$ cat config.mk
export PLATFORM = asap7
export DESIGN_NAME = instruction_fetch_unit
export DESIGN_NICKNAME = d
export VERILOG_FILES = /design/src/rtl/instruction_fetch_unit.sv
export SDC_FILE = /design/constraint.sdc
export NUM_CORES = 1
export LEC_CHECK = 0
export BUFFER_PORTS_ARGS = -buffer_cell BUFx2_ASAP7_75t_R
export CAP_MARGIN = 5
export CORE_MARGIN = 1
export CORE_UTILIZATION = 58
export CORNER = WC
export DETAILED_ROUTE_END_ITERATION = 7
export MAX_ROUTING_LAYER = M5
export PLACE_DENSITY = 0.87
export SYNTH_ARGS = -nofsm -noshare
export SYNTH_HDL_FRONTEND = slang
export SYNTH_SLANG_ARGS = --single-unit
$ cat constraint.sdc
# times in ps, capacitances in fF
create_clock -name Clk -period 710 [get_ports Clk]
set_input_delay 35.5 -clock Clk [delete_from_list [all_inputs] [get_ports Clk]]
set_output_delay 35.5 -clock Clk [all_outputs]
set_load 2 [all_outputs]
$ cat src/rtl/instruction_fetch_unit.sv
// Instruction-fetch front end: PC sequencing, stall/flush redirect, IF/ID register
// and a sticky trap for fetches past the populated instruction memory.
module instruction_fetch_unit #(
   parameter int unsigned MEM_WORDS = 396,
   parameter logic [31:0] RESET_PC  = 32'h0000_0000
) (
   input  logic        Clk,
   input  logic        Reset,
   input  logic        Stall,
   input  logic        Flush,
   input  logic [31:0] TargetAddress,
   input  logic [31:0] Instruction,
   output logic [31:0] Address,
   output logic [31:0] IF_Instruction,
   output logic [31:0] IF_PCPlus4,
   output logic        IF_Valid,
   output logic        Fault,
   output logic [31:0] FetchCount
);

   localparam logic [31:0] MEM_LIMIT = MEM_WORDS;

   typedef enum logic [1:0] {INIT, RUN, FAULT} state_t;

   state_t      state_q, state_d;
   logic [31:0] pc_q, pc_d;
   logic [31:0] if_instr_q, if_instr_d;
   logic [31:0] if_pc4_q, if_pc4_d;
   logic        if_valid_q, if_valid_d;
   logic        fault_q, fault_d;
   logic [31:0] fetch_count_q, fetch_count_d;

   logic [31:0] target_aligned;
   logic        pc_out_of_range;
   logic        target_out_of_range;

   always_comb begin
      target_aligned      = {TargetAddress[31:2], 2'b00};
      pc_out_of_range     = {2'b00, pc_q[31:2]} >= MEM_LIMIT;
      target_out_of_range = {2'b00, target_aligned[31:2]} >= MEM_LIMIT;
   end

   always_comb begin
      state_d       = state_q;
      pc_d          = pc_q;
      if_instr_d    = if_instr_q;
      if_pc4_d      = if_pc4_q;
      if_valid_d    = if_valid_q;
      fault_d       = fault_q;
      fetch_count_d = fetch_count_q;
      unique case (state_q)
         INIT: state_d = RUN;
         RUN: begin
            if (Flush) begin
               // Redirect squashes the slot; IF_PCPlus4 keeps its old value.
               pc_d       = target_aligned;
               if_instr_d = 32'h0;
               if_valid_d = 1'b0;
            end else if (Stall) begin
               state_d = RUN;
            end else if (pc_out_of_range) begin
               state_d    = FAULT;
               fault_d    = 1'b1;
               if_instr_d = 32'h0;
               if_valid_d = 1'b0;
            end else begin
               if_instr_d    = Instruction;
               if_pc4_d      = pc_q + 32'd4;
               if_valid_d    = 1'b1;
               pc_d          = pc_q + 32'd4;
               fetch_count_d = fetch_count_q + 32'd1;
            end
         end
         FAULT: begin
            // Stall is ignored here; only a redirect can leave the trap.
            if_instr_d = 32'h0;
            if_valid_d = 1'b0;
            if (Flush) begin
               pc_d = target_aligned;
               if (!target_out_of_range) state_d = RUN;
            end
         end
         default: state_d = INIT;
      endcase
   end

   always_ff @(posedge Clk or negedge Reset) begin
      if (!Reset) begin
         state_q       <= INIT;
         pc_q          <= RESET_PC;
         if_instr_q    <= 32'h0;
         if_pc4_q      <= 32'h0;
         if_valid_q    <= 1'b0;
         fault_q       <= 1'b0;
         fetch_count_q <= 32'h0;
      end else begin
         state_q       <= state_d;
         pc_q          <= pc_d;
         if_instr_q    <= if_instr_d;
         if_pc4_q      <= if_pc4_d;
         if_valid_q    <= if_valid_d;
         fault_q       <= fault_d;
         fetch_count_q <= fetch_count_d;
      end
   end

   assign Address        = pc_q;
   assign IF_Instruction = if_instr_q;
   assign IF_PCPlus4     = if_pc4_q;
   assign IF_Valid       = if_valid_q;
   assign Fault          = fault_q;
   assign FetchCount     = fetch_count_q;

endmodule

$ cat asap7_excerpts/config.mk
# Some lines of asap7/config.mk
# The design's config.mk overrides what is set with ?=.
export DONT_USE_CELLS          = *x1p*_ASAP7* *xp*_ASAP7*
export DONT_USE_CELLS          += SDF* ICG*
export IO_PLACER_H             ?= M4
export IO_PLACER_V             ?= M5
export MIN_ROUTING_LAYER       ?= M2
export MIN_CLK_ROUTING_LAYER   ?= M4
export MAX_ROUTING_LAYER       ?= M7
$ cat asap7_excerpts/tech.lef
# Some lines of asap7/lef/asap7_tech_1x_201209.lef
LAYER M1
  TYPE ROUTING ;
  DIRECTION VERTICAL ;
  PITCH 0.036 ;
  WIDTH 0.018 ;
END M1
LAYER M2
  TYPE ROUTING ;
  DIRECTION HORIZONTAL ;
  WIDTH 0.018 ;
  PITCH 0.045 0.036 ;
END M2
LAYER M3
  TYPE ROUTING ;
  DIRECTION VERTICAL ;
  PITCH 0.036 ;
  WIDTH 0.018 ;
END M3
LAYER M4
  TYPE ROUTING ;
  DIRECTION HORIZONTAL ;
  PITCH 0.048 ;
  WIDTH 0.024 ;
END M4
LAYER M5
  TYPE ROUTING ;
  DIRECTION VERTICAL ;
  PITCH 0.048 ;
  WIDTH 0.024 ;
END M5
LAYER M6
  TYPE ROUTING ;
  DIRECTION HORIZONTAL ;
  PITCH 0.064 ;
  WIDTH 0.032 ;
END M6
LAYER M7
  TYPE ROUTING ;
  DIRECTION VERTICAL ;
  PITCH 0.064 ;
  WIDTH 0.032 ;
  TYPE ROUTING ;
  DIRECTION VERTICAL ;
END M7
# Some lines of asap7/lef/asap7sc7p5t_28_R_1x_220121a.lef
SITE asap7sc7p5t
  CLASS CORE ;
  SIZE 0.054 BY 0.270 ;
END asap7sc7p5t
$ cat asap7_excerpts/setRC.tcl
# Some lines of asap7/setRC.tcl
# Resistance in kohm and capacitance in fF, per um of wire. Final timing uses extracted values instead.
set_layer_rc -layer M2 -resistance 4.62311E-02 -capacitance 1.84542E-01
set_layer_rc -layer M3 -resistance 3.63251E-02 -capacitance 1.53955E-01
set_layer_rc -layer M4 -resistance 2.03083E-02 -capacitance 1.89434E-01
set_layer_rc -layer M5 -resistance 1.93005E-02 -capacitance 1.71593E-01
set_layer_rc -layer M6 -resistance 1.18619E-02 -capacitance 1.76146E-01
set_layer_rc -layer M7 -resistance 1.25311E-02 -capacitance 1.47030E-01
set_wire_rc -signal -resistance 3.23151E-02 -capacitance 1.73323E-01
set_wire_rc -clock -resistance 5.13971E-02 -capacitance 1.44549E-01
$ cat asap7_excerpts/cells.lib
/* An excerpt, not the whole library; the values are those that the flow read. Cells: for some kinds
   of gate, the type with the most instances after synthesis (run 1). It also covers part of the
   worst setup path after layout (run 1). Delay tables are given for some arcs of that path, cut to
   the rows and columns near its slews and loads. Where several tables fit an arc's edges, the
   slowest sets its delay; tables that set no delay on this path are left out. The other tables are
   samples, cut to their first index points. Units and nominal conditions, the same in each file,
   are given once. Everything else is left out. */
/* asap7/lib/NLDM/asap7sc7p5t_INVBUF_RVT_SS_nldm_220122.lib.gz */
library (asap7sc7p5t_INVBUF_RVT_SS_nldm_211120) {
  delay_model : table_lookup;
  capacitive_load_unit (1,ff);
  leakage_power_unit : "1pW";
  time_unit : "1ps";
  voltage_unit : "1V";
  input_threshold_pct_fall : 50;
  input_threshold_pct_rise : 50;
  nom_temperature : 100;
  nom_voltage : 0.63;
  output_threshold_pct_fall : 50;
  output_threshold_pct_rise : 50;
  slew_lower_threshold_pct_fall : 10;
  slew_lower_threshold_pct_rise : 10;
  slew_upper_threshold_pct_fall : 90;
  slew_upper_threshold_pct_rise : 90;
  operating_conditions (PVT_0P63V_100C) {
    process : 1;
    temperature : 100;
    voltage : 0.63;
  }
  lu_table_template (delay_template_7x7_x1) {
    variable_1 : input_net_transition;
    variable_2 : total_output_net_capacitance;
  }
  power_lut_template (power_template_7x7_x1) {
    variable_1 : input_transition_time;
    variable_2 : total_output_net_capacitance;
  }
  cell (BUFx2_ASAP7_75t_R) {
    area : 0.0729;
    leakage_power () {
      value : 1885.9;
    }
    pin (Y) {
      direction : output;
      function : "A";
      timing () {
        related_pin : "A";
        timing_sense : positive_unate;
        timing_type : combinational;
        cell_fall (delay_template_7x7_x1) {
          index_1 ("20, 40, 80, 160");
          index_2 ("11.52, 23.04");
          values ( \
            "60.0092, 88.1342", \
            "66.8659, 94.9252", \
            "78.8034, 106.827", \
            "94.6481, 122.853" \
          );
        }
      }
    }
    pin (A) {
      direction : input;
      capacitance : 0.5065;
      rise_capacitance : 0.5065;
      fall_capacitance : 0.506375;
    }
  }
  cell (INVx1_ASAP7_75t_R) {
    area : 0.04374;
    leakage_power () {
      value : 707.158;
    }
    pin (Y) {
      direction : output;
      function : "!A";
      internal_power () {
        related_pin : "A";
        rise_power (power_template_7x7_x1) {
          index_1 ("5, 10");
          index_2 ("0.72, 1.44, 2.88");
          values ( \
            "0.0958784, 0.0973585, 0.0984107", \
            "0.0931376, 0.0952473, 0.0964876" \
          );
        }
      }
    }
    pin (A) {
      direction : input;
      capacitance : 0.578766;
      rise_capacitance : 0.578766;
      fall_capacitance : 0.578112;
    }
  }
}
/* asap7/lib/NLDM/asap7sc7p5t_SEQ_RVT_SS_nldm_220123.lib */
library (asap7sc7p5t_SEQ_RVT_SS_nldm_220123) {
  lu_table_template (delay_template_7x7) {
    variable_1 : input_net_transition;
    variable_2 : total_output_net_capacitance;
  }
  power_lut_template (passive_power_template_7x1) {
    variable_1 : input_transition_time;
  }
  cell (DFFASRHQNx1_ASAP7_75t_R) {
    area : 0.37908;
    leakage_power () {
      value : 4004.39;
    }
    pin (QN) {
      direction : output;
      function : "IQN";
      timing () {
        related_pin : "CLK";
        timing_sense : non_unate;
        timing_type : rising_edge;
        cell_rise (delay_template_7x7) {
          index_1 ("20, 40");
          index_2 ("1.44, 2.88, 5.76");
          values ( \
            "89.1247, 102.605, 124.919", \
            "96.0466, 109.524, 131.846" \
          );
        }
      }
    }
    pin (CLK) {
      direction : input;
      capacitance : 0.433982;
      rise_capacitance : 0.433982;
      fall_capacitance : 0.433396;
      internal_power () {
        when : "(!D * !RESETN * !SETN * !QN)";
        rise_power (passive_power_template_7x1) {
          index_1 ("5, 10");
          values ( \
            "0.212268, 0.210696" \
          );
        }
      }
    }
    pin (D) {
      direction : input;
      capacitance : 0.527811;
      rise_capacitance : 0.527811;
      fall_capacitance : 0.521693;
    }
    pin (RESETN) {
      direction : input;
      capacitance : 0.704025;
      rise_capacitance : 0.704025;
      fall_capacitance : 0.701066;
    }
    pin (SETN) {
      direction : input;
      capacitance : 1.02641;
      rise_capacitance : 1.02641;
      fall_capacitance : 1.0259;
    }
    ff (IQN,IQNN) {
      clear : "!SETN";
      clocked_on : "CLK";
      next_state : "!D";
      preset : "!RESETN";
    }
  }
}
/* asap7/lib/NLDM/asap7sc7p5t_SIMPLE_RVT_SS_nldm_211120.lib.gz */
library (asap7sc7p5t_SIMPLE_RVT_SS_nldm_211120) {
  lu_table_template (delay_template_7x7_x1) {
    variable_1 : input_net_transition;
    variable_2 : total_output_net_capacitance;
  }
  cell (AND4x1_ASAP7_75t_R) {
    area : 0.10206;
    pin (Y) {
      direction : output;
      function : "(A * B * C * D)";
      timing () {
        related_pin : "A";
        timing_sense : positive_unate;
        timing_type : combinational;
        cell_rise (delay_template_7x7_x1) {
          index_1 ("80, 160, 320");
          index_2 ("1.44, 2.88");
          values ( \
            "64.7437, 75.8849", \
            "79.0489, 90.3428", \
            "100.515, 112.185" \
          );
        }
      }
    }
    pin (A) {
      direction : input;
      capacitance : 0.553061;
      rise_capacitance : 0.552403;
      fall_capacitance : 0.553061;
    }
    pin (B) {
      direction : input;
      capacitance : 0.510941;
      rise_capacitance : 0.510941;
      fall_capacitance : 0.502132;
    }
    pin (C) {
      direction : input;
      capacitance : 0.507309;
      rise_capacitance : 0.507309;
      fall_capacitance : 0.496968;
    }
    pin (D) {
      direction : input;
      capacitance : 0.526481;
      rise_capacitance : 0.526481;
      fall_capacitance : 0.514802;
    }
  }
  cell (NAND3x1_ASAP7_75t_R) {
    area : 0.16038;
    pin (Y) {
      direction : output;
      function : "(!A) + (!B) + (!C)";
      timing () {
        related_pin : "C";
        timing_sense : negative_unate;
        timing_type : combinational;
        cell_fall (delay_template_7x7_x1) {
          index_1 ("40, 80, 160");
          index_2 ("0.72, 1.44");
          values ( \
            "19.9081, 23.5321", \
            "24.3822, 28.6824", \
            "29.1355, 34.9994" \
          );
        }
      }
    }
    pin (A) {
      direction : input;
      capacitance : 1.2053;
      rise_capacitance : 1.2042;
      fall_capacitance : 1.2053;
    }
    pin (B) {
      direction : input;
      capacitance : 1.17111;
      rise_capacitance : 1.17111;
      fall_capacitance : 1.12726;
    }
    pin (C) {
      direction : input;
      capacitance : 1.11928;
      rise_capacitance : 1.11928;
      fall_capacitance : 1.06684;
    }
  }
  cell (OR5x1_ASAP7_75t_R) {
    area : 0.11664;
    pin (Y) {
      direction : output;
      function : "(A) + (B) + (C) + (D) + (E)";
      timing () {
        related_pin : "D";
        timing_sense : positive_unate;
        timing_type : combinational;
        cell_fall (delay_template_7x7_x1) {
          index_1 ("20, 40");
          index_2 ("1.44, 2.88, 5.76");
          values ( \
            "79.7066, 90.896, 108.955", \
            "82.9926, 94.1743, 112.245" \
          );
        }
      }
    }
    pin (A) {
      direction : input;
      capacitance : 0.483058;
      rise_capacitance : 0.483058;
      fall_capacitance : 0.480976;
    }
    pin (B) {
      direction : input;
      capacitance : 0.434739;
      rise_capacitance : 0.428503;
      fall_capacitance : 0.434739;
    }
    pin (C) {
      direction : input;
      capacitance : 0.433194;
      rise_capacitance : 0.425076;
      fall_capacitance : 0.433194;
    }
    pin (D) {
      direction : input;
      capacitance : 0.434474;
      rise_capacitance : 0.424912;
      fall_capacitance : 0.434474;
    }
    pin (E) {
      direction : input;
      capacitance : 0.47167;
      rise_capacitance : 0.461119;
      fall_capacitance : 0.47167;
    }
  }
  cell (XNOR2x2_ASAP7_75t_R) {
    area : 0.16038;
    pin (Y) {
      direction : output;
      function : "(A * B) + (!A * !B)";
      timing () {
        related_pin : "B";
        timing_sense : negative_unate;
        timing_type : combinational;
        when : "!A";
        cell_rise (delay_template_7x7_x1) {
          index_1 ("20, 40, 80");
          index_2 ("1.44, 2.88, 5.76");
          values ( \
            "46.7809, 52.0103, 61.6559", \
            "52.4053, 57.6436, 67.4198", \
            "60.2124, 65.4359, 75.0696" \
          );
        }
      }
    }
    pin (A) {
      direction : input;
      capacitance : 0.902191;
      rise_capacitance : 0.901377;
      fall_capacitance : 0.902191;
    }
    pin (B) {
      direction : input;
      capacitance : 0.858791;
      rise_capacitance : 0.858791;
      fall_capacitance : 0.773648;
    }
  }
}
# Yosys cells after proc, flatten, opt, wreduce, memory -nomap -nowiden
# Index checks and enable logic that the tools add are counted.
[classes]
addsub = 2
n_lt_le_gt_ge = 2
eq_ne = 8
muxes = 19
bitwise = 3
n_reduce_logical = 7
[ops]
columns = ["operator", "n"]
rows = [
  ["2-to-1 mux 32 bit", 7],
  ["one-hot mux 32 bit (2 select lines)", 2],
  ["greater-or-equal comparator 30 x 9 -> 1 bit, second input constant", 2],
  ["adder 32 x 1 -> 32 bit, second input constant", 1],
  ["adder 32 x 3 -> 32 bit, second input constant", 1],
  ["AND reduction 4 bit", 4],
  ["2-to-1 mux 2 bit", 5],
  ["!= test 3 bit, second input constant", 3],
  ["!= test 2 bit, second input constant", 3],
  ["one-hot mux 2 bit (3 select lines)", 1],
  ["2-to-1 mux 1 bit", 3],
  ["NOT 1 bit", 3],
  ["== test 2 x 1 -> 1 bit, second input constant", 1],
  ["== test 2 bit, second input constant", 1],
  ["logical NOT 2 bit", 1],
  ["one-hot mux 1 bit (2 select lines)", 1],
  ["AND reduction 2 bit", 1],
  ["nonzero test 2 bit", 1],
]
[totals]
reg_bits = 132
inputBits = 68
out_inout_bits = 130

# Longest topological paths before layout
# Gate-level depths: netlist (run 1).
[logic_depth]
depth_word = 5
depth_mapped = 9

# Worst setup path after synthesis (run 1)
# No wires, ideal clock.
[synth_timing]
path_type = "reg-to-reg"
start = "register fetch_count_q[1] (netlist: FetchCount[1])"
end = "register fetch_count_q[16] (netlist: FetchCount[16])"
setup_ps = 34.3
t_arrival_ps = 456.0
setup_slack_ps = 219.6
path_stages_with_launch = 7
n_path_buf = 1
period_less_slack_ps = 490.4
cell_sequence = "DFFASRHQNx1 > OR4x2 > OR3x2 > OR3x2 > BUFx6f > OR3x1 > XNOR2x2"
[synth_via]
elab_chain_len = 1
[synth_lines]
columns = ["element", "line", "source"]
rows = [
  ["start, declared", "31", "logic [31:0] fetch_count_q, fetch_count_d;"],
  ["start signal, assigned", "103", "fetch_count_q <= fetch_count_d;"],
  ["adder 32 x 1 -> 32 bit", "71", "fetch_count_d = fetch_count_q + 32'd1;"],
]
# No other way between the ends.
# A chain may end at the register's enable or synchronous reset.

# Worst setup path in the final report (run 1)
[layout_timing]
start = "register pc_q[11] (netlist: Address[11])"
end = "register fetch_count_q[31] (netlist: FetchCount[31])"
[layout_via]
elab_chain_len = 3
[layout_lines]
columns = ["element", "line", "source"]
rows = [
  ["start, declared", "26", "logic [31:0] pc_q, pc_d;"],
  ["start signal, assigned", "98", "pc_q <= pc_d;"],
  ["greater-or-equal comparator 30 x 9 -> 1 bit", "39", "pc_out_of_range = {2'b00, pc_q[31:2]} >= MEM_LIMIT;"],
  ["NOT 1 bit (no line)", "n/a", ""],
  ["AND reduction 4 bit (no line)", "n/a", ""],
]
# No other way between the ends.

# Cells and area after synthesis (run 1), for the excerpt's cell types
[synth_cells_by_type]
columns = ["lib_cell", "n", "area_um2"]
rows = [
  ["INVx1", 134, 5.861],
  ["DFFASRHQNx1", 128, 48.522],
  ["BUFx2", 65, 4.738],
  ["XNOR2x2", 25, 4.010],
  ["OR5x1", 9, 1.050],
  ["AND4x1", 4, 0.408],
  ["NAND3x1", 1, 0.160],
  ["other types (29)", 287, 31.216],
  ["total", 653, 95.966],
]

# Slew, load and delay along the final worst setup path (run 1)
# With extracted wires. A load is pins plus wire; the timer also models wire resistance, so a delay can differ from the table's value at that load.
[layout_path_start]
path_type = "reg-to-reg"
launch_clk_at_ps = 121.3
[layout_arcs]
columns = ["lib_cell", "arc", "edges", "wire_delay_in_ps", "in_slew_ps", "load_cap_fF", "arc_delay_ps", "t_out_ps"]
rows = [
  ["DFFASRHQNx1", "CLK->QN", "rise->rise", 0.0, 22.0, 4.82, 118.0, 239.3],
  ["AND4x1", "A->Y", "rise->rise", 0.6, 92.0, 2.38, 74.0, 313.9],
  ["NAND3x1", "C->Y", "rise->fall", 0.3, 47.9, 1.24, 23.5, 337.7],
  ["OR5x1", "D->Y", "fall->fall", 0.2, 30.7, 2.37, 88.6, 426.5],
  ["BUFx2", "A->Y", "fall->fall", 0.1, 44.5, 22.93, 87.7, 514.2],
  ["OR4x2", "B->Y", "fall->fall", 11.3, 139.1, 0.85, 89.6, 615.1],
  ["XNOR2x2", "B->Y", "fall->rise", 0.1, 26.6, 0.57, 45.5, 660.6],
]
[layout_path_end]
t_arrival_ps = 660.6
required_time_ps = 798.3
setup_slack_ps = 137.7

==> impl_metrics.csv, run 1 <==
group,metric,value,unit
outcome,status,"finished clean",
floorplan,pin_count,198,
floorplan,die_h,14.86,µm
synth,synthArstFlopShare,1.000,
synth,synthTopCellsByCount,"INVx1, DFFASRHQNx1, BUFx2",
grt,overflow,0,
synth,synth_comb_area_leader,"simple AND/OR/NAND/NOR gates",
drt,drc,0,
pwr,p_leak,1326,nW
cts,cts_made_buffers,17,
timing,slew_headroom,0.1970,
cells_and_area,fillers,696,
cells_and_area,multi_input_area,36.17,µm²
drt,routedWlPerCell,2.035,µm
synth,synth_compound_area_frac,0.1431,
cells_and_area,ff_latch_area,48.52,µm²
synth,ys_warn_count,1,
floorplan,die_area,220.9,µm²
cts,clock-sinks,128,
timing,hold_viol_final,0,
cts,post-cts-setup-buffer-count,0,
critical_path,cp_max_fo,34,
timing,period_needed,572.3,ps
worst_hold_path,hold_depth,5,
synth,synth_top_area_frac,0.5056,
floorplan,initial_core_util,0.5909,
critical_path,reg2regPathDepth,6,
pwr,power.total,543.7,µW
cells_and_area,nets,1164,
synth,synth-seq-cells,128,
critical_path,worst_setup_path_start_kind,"register",
floorplan,die_x,14.86,µm
synth,syn_inst,653,
grt,grt_pass1_wl,3.882,mm
cts,path_clk_slew,23,ps
synth,synth_top_area_cell,"DFFASRHQNx1",
cts,cts_root_buf,"BUFx4",
cells_and_area,finish.instance_area,131.5,µm²
pwr,ir_drop,1739,µV
drt,drt_iter0_drc,249,
synth,synthFlopType,"DFFASRHQNx1",
place,port-buffer-count,191,
cts,postCtsHoldBufs,163,
timing,drv_slew,0,
grt,grt_use_total,0.1754,
place,placed_cell_area,113.9,µm²
grt,grt_max_degree,67,
synth,synthXorXnorAreaFrac,0.06715,
cts,cts_tree,"done",
synth,synthAdderAreaFrac,0,
critical_path,critPathKind,"reg2reg",
drt,wl,2.448,mm
floorplan,rows,47,
timing,setup_viol,0,
drt,via_per_inst,6.809,
timing,worst-slew-pin-transition,256.9,ps
critical_path,worstPathArrival,661,ps
synth,synth_cell_types,36,
synth,synthTopCellsByArea,"DFFASRHQNx1, INVx1, BUFx2",
place,hpwlAfterDp,1.504,mm
pwr,power_density,4134,nW/µm²
cells_and_area,num_antenna_cells,0,
cells_and_area,fin_util,0.8097,
drt,firstDrtPassIters,4,
drt,num_vias,8191,
worst_hold_path,hp-class,"in2reg",
place,place_congestion,0.6339,
floorplan,coreArea,162.4,µm²
cells_and_area,drive_above_1_share,0.4364,
timing,grt_setup_unrepaired,"false",
timing,max_freq,1.747,GHz
synth,yosysMostFrequentCell,"INVx1",
timing,finClkSkew,8.203,ps
cts,clk_latency,122,ps
cells_and_area,area_delta_synth_final,37.02,%
synth,netlist_area,95.97,µm²
cts,cts_max_level,4,
drt,drtAntennaViolNets,0,
timing,timing.final.crit_share,0.8061,
flow_run,cap_violations,0,
timing,setup-tns-final,0,ps
synth,syn_avg_cell_area,0.1470,µm²
critical_path,crit_path_end_kind,"register",
synth,synthSimpleGateAreaFrac,0.1667,
grt,grt_pass1_vias,7767,
cts,cts_buffer_depth,2,
synth,seq_area_frac_synth,0.5056,
critical_path,worstPathRequired,798,ps
cell type report:
class                           count  share of cell area
Sequential cell                   128              0.3690
Multi-Input combinational cell    318              0.2751
Timing Repair Buffer              365              0.2043
Inverter                          134             0.04457
Tie cell                          132             0.04391
Clock buffer                       23             0.03448
Tap cell                           94             0.02084
Clock inverter                      9            0.007761
critical path: stages (launching register included):
cell,delay (ps)
DFFASRHQNx1,118
AND4x1,74
NAND3x1,23
OR5x1,89
BUFx2,88
OR4x2,90
XNOR2x2,45
per-layer routing:
layer,up-vias,GRT usage,wire (µm)
M7,-,-,0
M6,0,-,0
M5,0,0.04696,116
M4,139,0.03719,297
M3,750,0.2846,1280
M2,4405,0.2900,754
M1,2897,-,-
state kept, by name, indices dropped and copies added, names as in the netlist:
| signal | count |
|---|---|
| FetchCount | 32 |
| IF_Instruction | 32 |
| Address | 30 |
| IF_PCPlus4 | 30 |
| state_q | 2 |
| Fault | 1 |
| IF_Valid | 1 |
layout by cell type, fill, tap and decap left out, types with 15 or more instances in the layout:
master and instances:
BUFx10 20, OR3x1 28, AOI22x1 19, TIEHIx1 128, OR4x1 28, AO21x1 15, NOR2x1 27, BUFx2 361
AO32x1 33, AND2x2 15, INVx1 134, XNOR2x2 25, DFFASRHQNx1 128
logic make-up (layout without fill, tap and decap cells):
logic type             Yosys count  count (layout)
other                            2             132
buffers and inverters          205             531
flip-flops                     128             128
AND/OR/NAND/NOR                165             165
XOR/XNOR                        39              39
AO/OA/AOI/OAI                  114             114
final timing paths:
| kind | startpoint | to | slack [ps] |
|---|---|---|---|
| hold / removal | TargetAddress[2] | Address[2] | 6 |
| max in group asynchronous | Reset | Address[18] | 595 |
| hold reg to reg | Fault | Fault | 83 |
| setup / recovery | Address[11] | FetchCount[31] | 138 |
| min in group asynchronous | Reset | IF_Instruction[11] | 26 |
| setup reg to reg | Address[11] | FetchCount[31] | 138 |
report_power, final:
| part | switching, mW | internal [mW] | total (mW) |
|---|---|---|---|
| clock | 0.0712 | 0.108 | 0.180 |
| combinational | 0.0886 | 0.0819 | 0.171 |
| sequential | 0.0265 | 0.166 | 0.192 |
through the flow:
| stage | worst slack, ps | hold slack [ps] | cells |
|---|---|---|---|
| detailed placement | 156.7 | 74.62 | 1007 |
| floorplan | 219.6 | 7.252 | 783 |
| finish | 137.7 | 6.188 | 1203 |
| global route | 126.6 | 0.8315 | 1203 |
| global placement | 161.7 | 74.84 | 1007 |
| CTS | 150.4 | 1.256 | 1202 |
Note: power is estimated with default switching activity, not from simulation.
==> run 2: changes to the inputs <==
--- a/config.mk
+++ b/config.mk
@@ -5,14 +5,15 @@
 export SDC_FILE = /design/constraint.sdc
 export NUM_CORES = 1
 export LEC_CHECK = 0
+export ABC_AREA = 1
 export BUFFER_PORTS_ARGS = -buffer_cell BUFx2_ASAP7_75t_R
 export CAP_MARGIN = 5
 export CORE_MARGIN = 1
-export CORE_UTILIZATION = 58
+export CORE_UTILIZATION = 51
 export CORNER = WC
 export DETAILED_ROUTE_END_ITERATION = 7
 export MAX_ROUTING_LAYER = M5
-export PLACE_DENSITY = 0.87
+export PLACE_DENSITY = 0.79
 export SYNTH_ARGS = -nofsm -noshare
 export SYNTH_HDL_FRONTEND = slang
 export SYNTH_SLANG_ARGS = --single-unit
==> constraint.sdc (replaced) <==
# times in ps, capacitances in fF
create_clock -name Clk -period 520 [get_ports Clk]
set_input_delay 26 -clock Clk [delete_from_list [all_inputs] [get_ports Clk]]
set_output_delay 26 -clock Clk [all_outputs]
set_load 2 [all_outputs]
==> impl_metrics.csv, run 2 <==
group,metric,value,unit
cts,post-cts-setup-buffer-count,0,
drt,wl_m2,895,µm
grt,grt_max_degree,64,
synth,synthFlopType,"DFFASRHQNx1",
cts,cts_max_level,4,
critical_path,rrSetupSlack,21,ps
cells_and_area,finish.instance_area,156.4,µm²
critical_path,worst_setup_path_start_kind,"register",
pwr,p_seq_frac,0.303,
synth,syn_avg_cell_area,0.1341,µm²
critical_path,critPathKind,"reg2reg",
floorplan,coreArea,229.4,µm²
drt,drc,0,
pwr,p_leak,1739,nW
place,place_inst,1301,
drt,wl_m3,1.416,mm
floorplan,rows,56,
synth,synthTopCellsByCount,"INVx1, DFFASRHQNx1, NOR2x1",
worst_hold_path,hp-class,"in2async",
critical_path,r2r-end,"Address[13]",
pwr,p_sw_frac,0.4325,
synth,synth_top_area_cell,"DFFASRHQNx1",
critical_path,worstReg2RegStart,"Address[30]",
drt,drt_iter0_drc,222,
timing,timing.final.crit_share,0.9598,
synth,synth-seq-cells,128,
timing,hold_viol_final,0,
floorplan,die_x,17.22,µm
synth,synth_cell_types,30,
cells_and_area,final_common_cell,"BUFx2",
pwr,clkPwrFrac,0.269,
place,hpwlAfterDp,1.910,mm
place,port-buffer-count,191,
critical_path,worstPathArrival,587,ps
critical_path,reg2regPathDepth,9,
pwr,power_density,5303,nW/µm²
cts,cts_tree,"done",
place,place_ws,33.19,ps
grt,overflow,0,
synth,ys_warn_count,1,
cells_and_area,stdcell_count,1498,
synth,synth_top_area_frac,0.4108,
pwr,p_int,468.8,µW
critical_path,crit_path_end_kind,"register",
pwr,comb_power_share,0.429,
timing,slew_headroom,0.3367,
drt,drtAntennaViolNets,0,
cts,path_clk_slew,23,ps
cells_and_area,layout_common_cells,"BUFx2, INVx1, DFFASRHQNx1, TIEHIx1, NOR2x1",
drt,num_vias,9228,
place,placed_cell_area,139.4,µm²
timing,setup_slack,20.93,ps
timing,max_freq,2.004,GHz
outcome,status,"finished clean",
cts,clk_latency,125,ps
cts,cts_buffer_depth,2,
timing,grt_setup_unrepaired,"false",
grt,grt_use_total,0.1447,
cts,cts_made_buffers,17,
critical_path,worstPathRequired,608,ps
drt,routedWlPerCell,1.779,µm
synth,seq_area_frac_synth,0.4108,
grt,grt_pass1_vias,8907,
floorplan,die_h,17.22,µm
timing,setup_viol,0,
synth,syn_inst,881,
floorplan,die_area,296.5,µm²
floorplan,pin_count,198,
timing,worst-slew-pin-transition,212.3,ps
flow_run,cap_violations,0,
synth,yosysMostFrequentCell,"INVx1",
timing,setup-tns-final,0,ps
cells_and_area,fin_util,0.6815,
drt,wl_m4,246,µm
cells_and_area,fillers,1175,
pwr,ir_drop,1887,µV
floorplan,initial_core_util,0.5149,
cells_and_area,area_delta_synth_final,32.36,%
drt,wl,2.665,mm
grt,grt_pass1_wl,4.318,mm
synth,synthArstFlopShare,1.000,
cells_and_area,num_antenna_cells,0,
synth,netlist_area,118.1,µm²
drt,via_per_inst,6.160,
pwr,power_switching,358.6,µW
cts,cts_root_buf,"BUFx4",
critical_path,cp_max_fo,31,
cells_and_area,nets,1442,
cts,clock-sinks,128,
cells_and_area,drive_above_1_share,0.3672,
place,place_congestion,0.6131,
timing,period_needed,499.1,ps
drt,firstDrtPassIters,3,
synth,synthTopCellsByArea,"DFFASRHQNx1, OAI21x1, NOR2x1",
timing,finClkSkew,9.683,ps
timing,drv_slew,0,
[run 2: cell types whose count changed in the layout (fill, tap and decap cells not counted), moves of 30 or more]
cell and change:
NOR2x1 +97, XOR2x2 +37, NAND2x1 +89, AO21x1 +36, AO32x1 -33, AOI21x1 +30
OAI21x1 +90
[run 2: critical path, cell delays in order, from the launching register on]
cell and delay [ps]:
DFFASRHQNx1 121, NAND2x1 30, NOR3x1 27, NAND2x1 19, NOR2x1 35, NAND3x2 32, AOI21x1 40, BUFx5 82
NOR2x1 40, AOI21x1 25
[run 2: cells by family after synthesis]
kind of cell           after synthesis  synth area share
AND/OR/NAND/NOR                    328            0.2677
flip-flops                         128            0.4108
other                                2         0.0007406
buffers and inverters              195           0.09380
XOR/XNOR                            38           0.05159
AO/OA/AOI/OAI                      190            0.1754
[run 2: worst max path at each step]
stage	to	from	slack, ps
2_1_floorplan	Address[3]	Address[15]	68
3_3_place_gp	Address[18]	Address[27]	39
3_5_place_dp	Address[15]	Address[27]	33
4_1_cts	IF_Instruction[8]	state_q[0]	8
5_1_grt	IF_Instruction[3]	state_q[0]	0.9
6_report	Address[13]	Address[30]	21
[run 2: repair_timing]
action	in CTS	in global routing
endpoints found under the hold margin	108	0
hold buffers	166	0
endpoints found under the setup margin	0	32
[run 2: layout make-up]
| class | count | area (µm²) | area share |
|---|---|---|---|
| Tap cell | 112 | 3.266 | 0.02089 |
| Clock inverter | 14 | 1.356 | 0.008672 |
| Timing Repair Buffer | 385 | 28.64 | 0.1831 |
| Inverter | 154 | 6.998 | 0.04476 |
| Sequential cell | 128 | 48.52 | 0.3103 |
| Multi-Input combinational cell | 556 | 58.44 | 0.3737 |
| Clock buffer | 17 | 3.368 | 0.02154 |
| Tie cell | 132 | 5.774 | 0.03693 |
[run 2: per-layer routing]
metal / up-vias / GRT usage / part of all wire
M1: 3587 / - / -
M2: 4942 / 0.2361 / 0.34
M3: 566 / 0.2417 / 0.53
M5: 0 / 0.03030 / 0.040
M4: 133 / 0.03242 / 0.092
M6: 0 / - / 0
M7: - / - / 0
[run 2: metrics by stage]
step / hold WS [ps] / total power, mW
final: 2.903 / 0.8291
after global routing: 1.911 / 0.8607
after CTS: 4.842 / 0.8309
after detailed placement: 55.65 / 0.5928
after global placement: 55.49 / 0.5897
after floorplan: -2.248 / 0.5364
[run 2: power groups by stage]
stage	clock network, mW	registers, mW	logic (mW)
finish	0.223	0.251	0.356
global placement	0	0.254	0.336
floorplan	0	0.248	0.289
CTS	0.225	0.251	0.355
global route	0.233	0.253	0.375
detailed placement	0	0.254	0.339
==> run 3: changes to the inputs <==
--- a/config.mk
+++ b/config.mk
@@ -9,11 +9,12 @@
 export BUFFER_PORTS_ARGS = -buffer_cell BUFx2_ASAP7_75t_R
 export CAP_MARGIN = 5
 export CORE_MARGIN = 1
-export CORE_UTILIZATION = 51
+export CORE_UTILIZATION = 52
 export CORNER = WC
+export CTS_BUF_LIST = BUFx8_ASAP7_75t_R
 export DETAILED_ROUTE_END_ITERATION = 7
 export MAX_ROUTING_LAYER = M5
-export PLACE_DENSITY = 0.79
+export PLACE_DENSITY = 0.81
 export SYNTH_ARGS = -nofsm -noshare
 export SYNTH_HDL_FRONTEND = slang
 export SYNTH_SLANG_ARGS = --single-unit
==> impl_metrics.csv, run 3 (synthesized netlist as in run 2, its figures left out) <==
group,metric,value,unit
grt,grt_use_total,0.1462,
critical_path,path_cells,"INVx3, NOR3x1, NAND2x1, NOR2x1, NAND3x2, NOR3x2, BUFx4, NAND2x1, OAI21x1",
drt,via_per_inst,6.343,
cells_and_area,area_delta_synth_final,28.08,%
grt,overflow,0,
floorplan,die_h,17.07,µm
cells_and_area,fin_util,0.6787,
timing,period_needed,491.6,ps
critical_path,cp-startpoint,"Address[25]",
grt,grt_pass1_vias,8766,
drt,wl,2.613,mm
grt,grt_pass1_wl,4.185,mm
drt,num_vias,9045,
pwr,clkPwrFrac,0.247,
critical_path,cpPeakStageDelay,117,ps
place,place_ws,31.80,ps
cts,cts_made_buffers,17,
cells_and_area,drive_above_1_share,0.3336,
floorplan,die_area,291.5,µm²
drt,routedWlPerCell,1.832,µm
critical_path,worst_setup_path_start_kind,"register",
timing,slew_headroom,0.05574,
cts,cts_tree,"done",
timing,hold_viol_final,0,
critical_path,worstPathRequired,598,ps
place,hpwlAfterDp,1.933,mm
timing,grt_setup_unrepaired,"false",
floorplan,die_x,17.07,µm
flow_run,cap_violations,0,
timing,max_freq,2.034,GHz
pwr,p_seq_frac,0.309,
timing,worst-slew-pin-transition,302.2,ps
pwr,comb_power_share,0.444,
floorplan,pin_count,198,
cells_and_area,fillers,1128,
cts,clock-sinks,128,
outcome,status,"finished clean",
critical_path,crit_top_cell,"NAND2x1",
place,place_congestion,0.6203,
cts,cts_max_level,4,
pwr,ir_drop,2683,µV
worst_hold_path,hp-class,"in2reg",
cts,cts_root_buf,"BUFx8",
timing,finClkSkew,8.204,ps
cells_and_area,layout_common_cells,"BUFx2, INVx1, DFFASRHQNx1, TIEHIx1, NOR2x1",
timing,holdWs,0.2936,ps
floorplan,rows,55,
drt,firstDrtPassIters,4,
drt,drtAntennaViolNets,0,
timing,drv_slew,0,
floorplan,coreArea,222.9,µm²
critical_path,worstPathArrival,570,ps
critical_path,critPathKind,"reg2reg",
drt,drc,0,
cells_and_area,num_antenna_cells,0,
cts,cts_buffer_depth,2,
place,port-buffer-count,191,
cells_and_area,nets,1372,
cts,clk_latency,92,ps
cells_and_area,final_common_cell,"BUFx2",
cells_and_area,ff_latch_area,48.52,µm²
cts,path_clk_slew,25,ps
pwr,power_switching,354.1,µW
cts,post-cts-setup-buffer-count,0,
timing,setup_slack,28.43,ps
floorplan,initial_core_util,0.5299,
critical_path,cp_max_fo,30,
worst_hold_path,min-delay-start,"TargetAddress[29]",
pwr,power_density,5305,nW/µm²
grt,grt_max_degree,72,
critical_path,worstReg2RegStart,"Address[25]",
timing,timing.final.crit_share,0.9453,
critical_path,crit_buf_inv,2,
critical_path,slowest_stage,"DFFASRHQNx1",
pwr,p_int,446.8,µW
timing,setup-tns-final,0,ps
critical_path,cp_top_family,"simple AND/OR/NAND/NOR gates",
critical_path,crit_path_end_kind,"register",
cells_and_area,multi_input_area,58.44,µm²
pwr,p_leak,1615,nW
drt,drt_iter0_drc,208,
timing,setup_viol,0,
pwr,p_sw_frac,0.4412,
[run 3: final cells by class]
cell class | instances | area share
tie cells | 132 | 0.03816
well taps | 110 | 0.02120
repair buffers | 315 | 0.1562
flip-flops and latches | 128 | 0.3207
multi-input cells | 556 | 0.3862
clock inverters | 14 | 0.01156
clock buffers | 17 | 0.01966
inverters | 154 | 0.04626
[run 3: worst min-delay path: cells and delay by family]
| family | cells | cell delay (ps) |
|---|---|---|
| compound gates | 1 | 15 |
| buf+inv | 2 | 38 |
| simple gates | 2 | 35 |
[run 3: path summary, 6_finish.rpt]
path | end | slack, ps | cells past startpoint
max | IF_PCPlus4[8] | 28 | 9
min | Address[29] | 0.3 | 5
min reg2reg | IF_PCPlus4[7] | 82 | 1
max reg2reg | IF_PCPlus4[8] | 28 | 9
min in group asynchronous | FetchCount[27] | 1 | 3
max in group asynchronous | Address[5] | 309 | 4
[run 3: metrics by stage]
stage,instance area [µm²],power [mW],instances
6_report,151.3,0.8026,1426
2_1_floorplan,123.8,0.5364,1011
3_5_place_dp,139.6,0.5971,1299
3_3_place_gp,139.6,0.5941,1299
4_1_cts,151.2,0.8044,1425
5_1_grt,151.3,0.8328,1426
[run 3: metal layers]
| metal | wire (µm) | track usage | up-vias |
|---|---|---|---|
| M1 | - | - | 3447 |
| M2 | 876 | 0.2367 | 4901 |
| M3 | 1351 | 0.2394 | 548 |
| M4 | 248 | 0.03807 | 149 |
| M5 | 137 | 0.03363 | 0 |
| M6 | 0 | - | 0 |
| M7 | 0 | - | - |
[run 3: repair_timing]
item,4_1_cts,5_1_grt
hold endpoints to repair,126,18
hold buffers,95,1
resized for setup,0,1
setup endpoints to repair,0,1
[run 3: power groups by stage]
stage / Combinational (mW) / Sequential [mW] / Clock [mW]
after floorplan: 0.289 / 0.248 / 0
after global placement: 0.343 / 0.251 / 0
after detailed placement: 0.346 / 0.251 / 0
after CTS: 0.356 / 0.248 / 0.200
after global routing: 0.375 / 0.250 / 0.208
final: 0.356 / 0.248 / 0.198
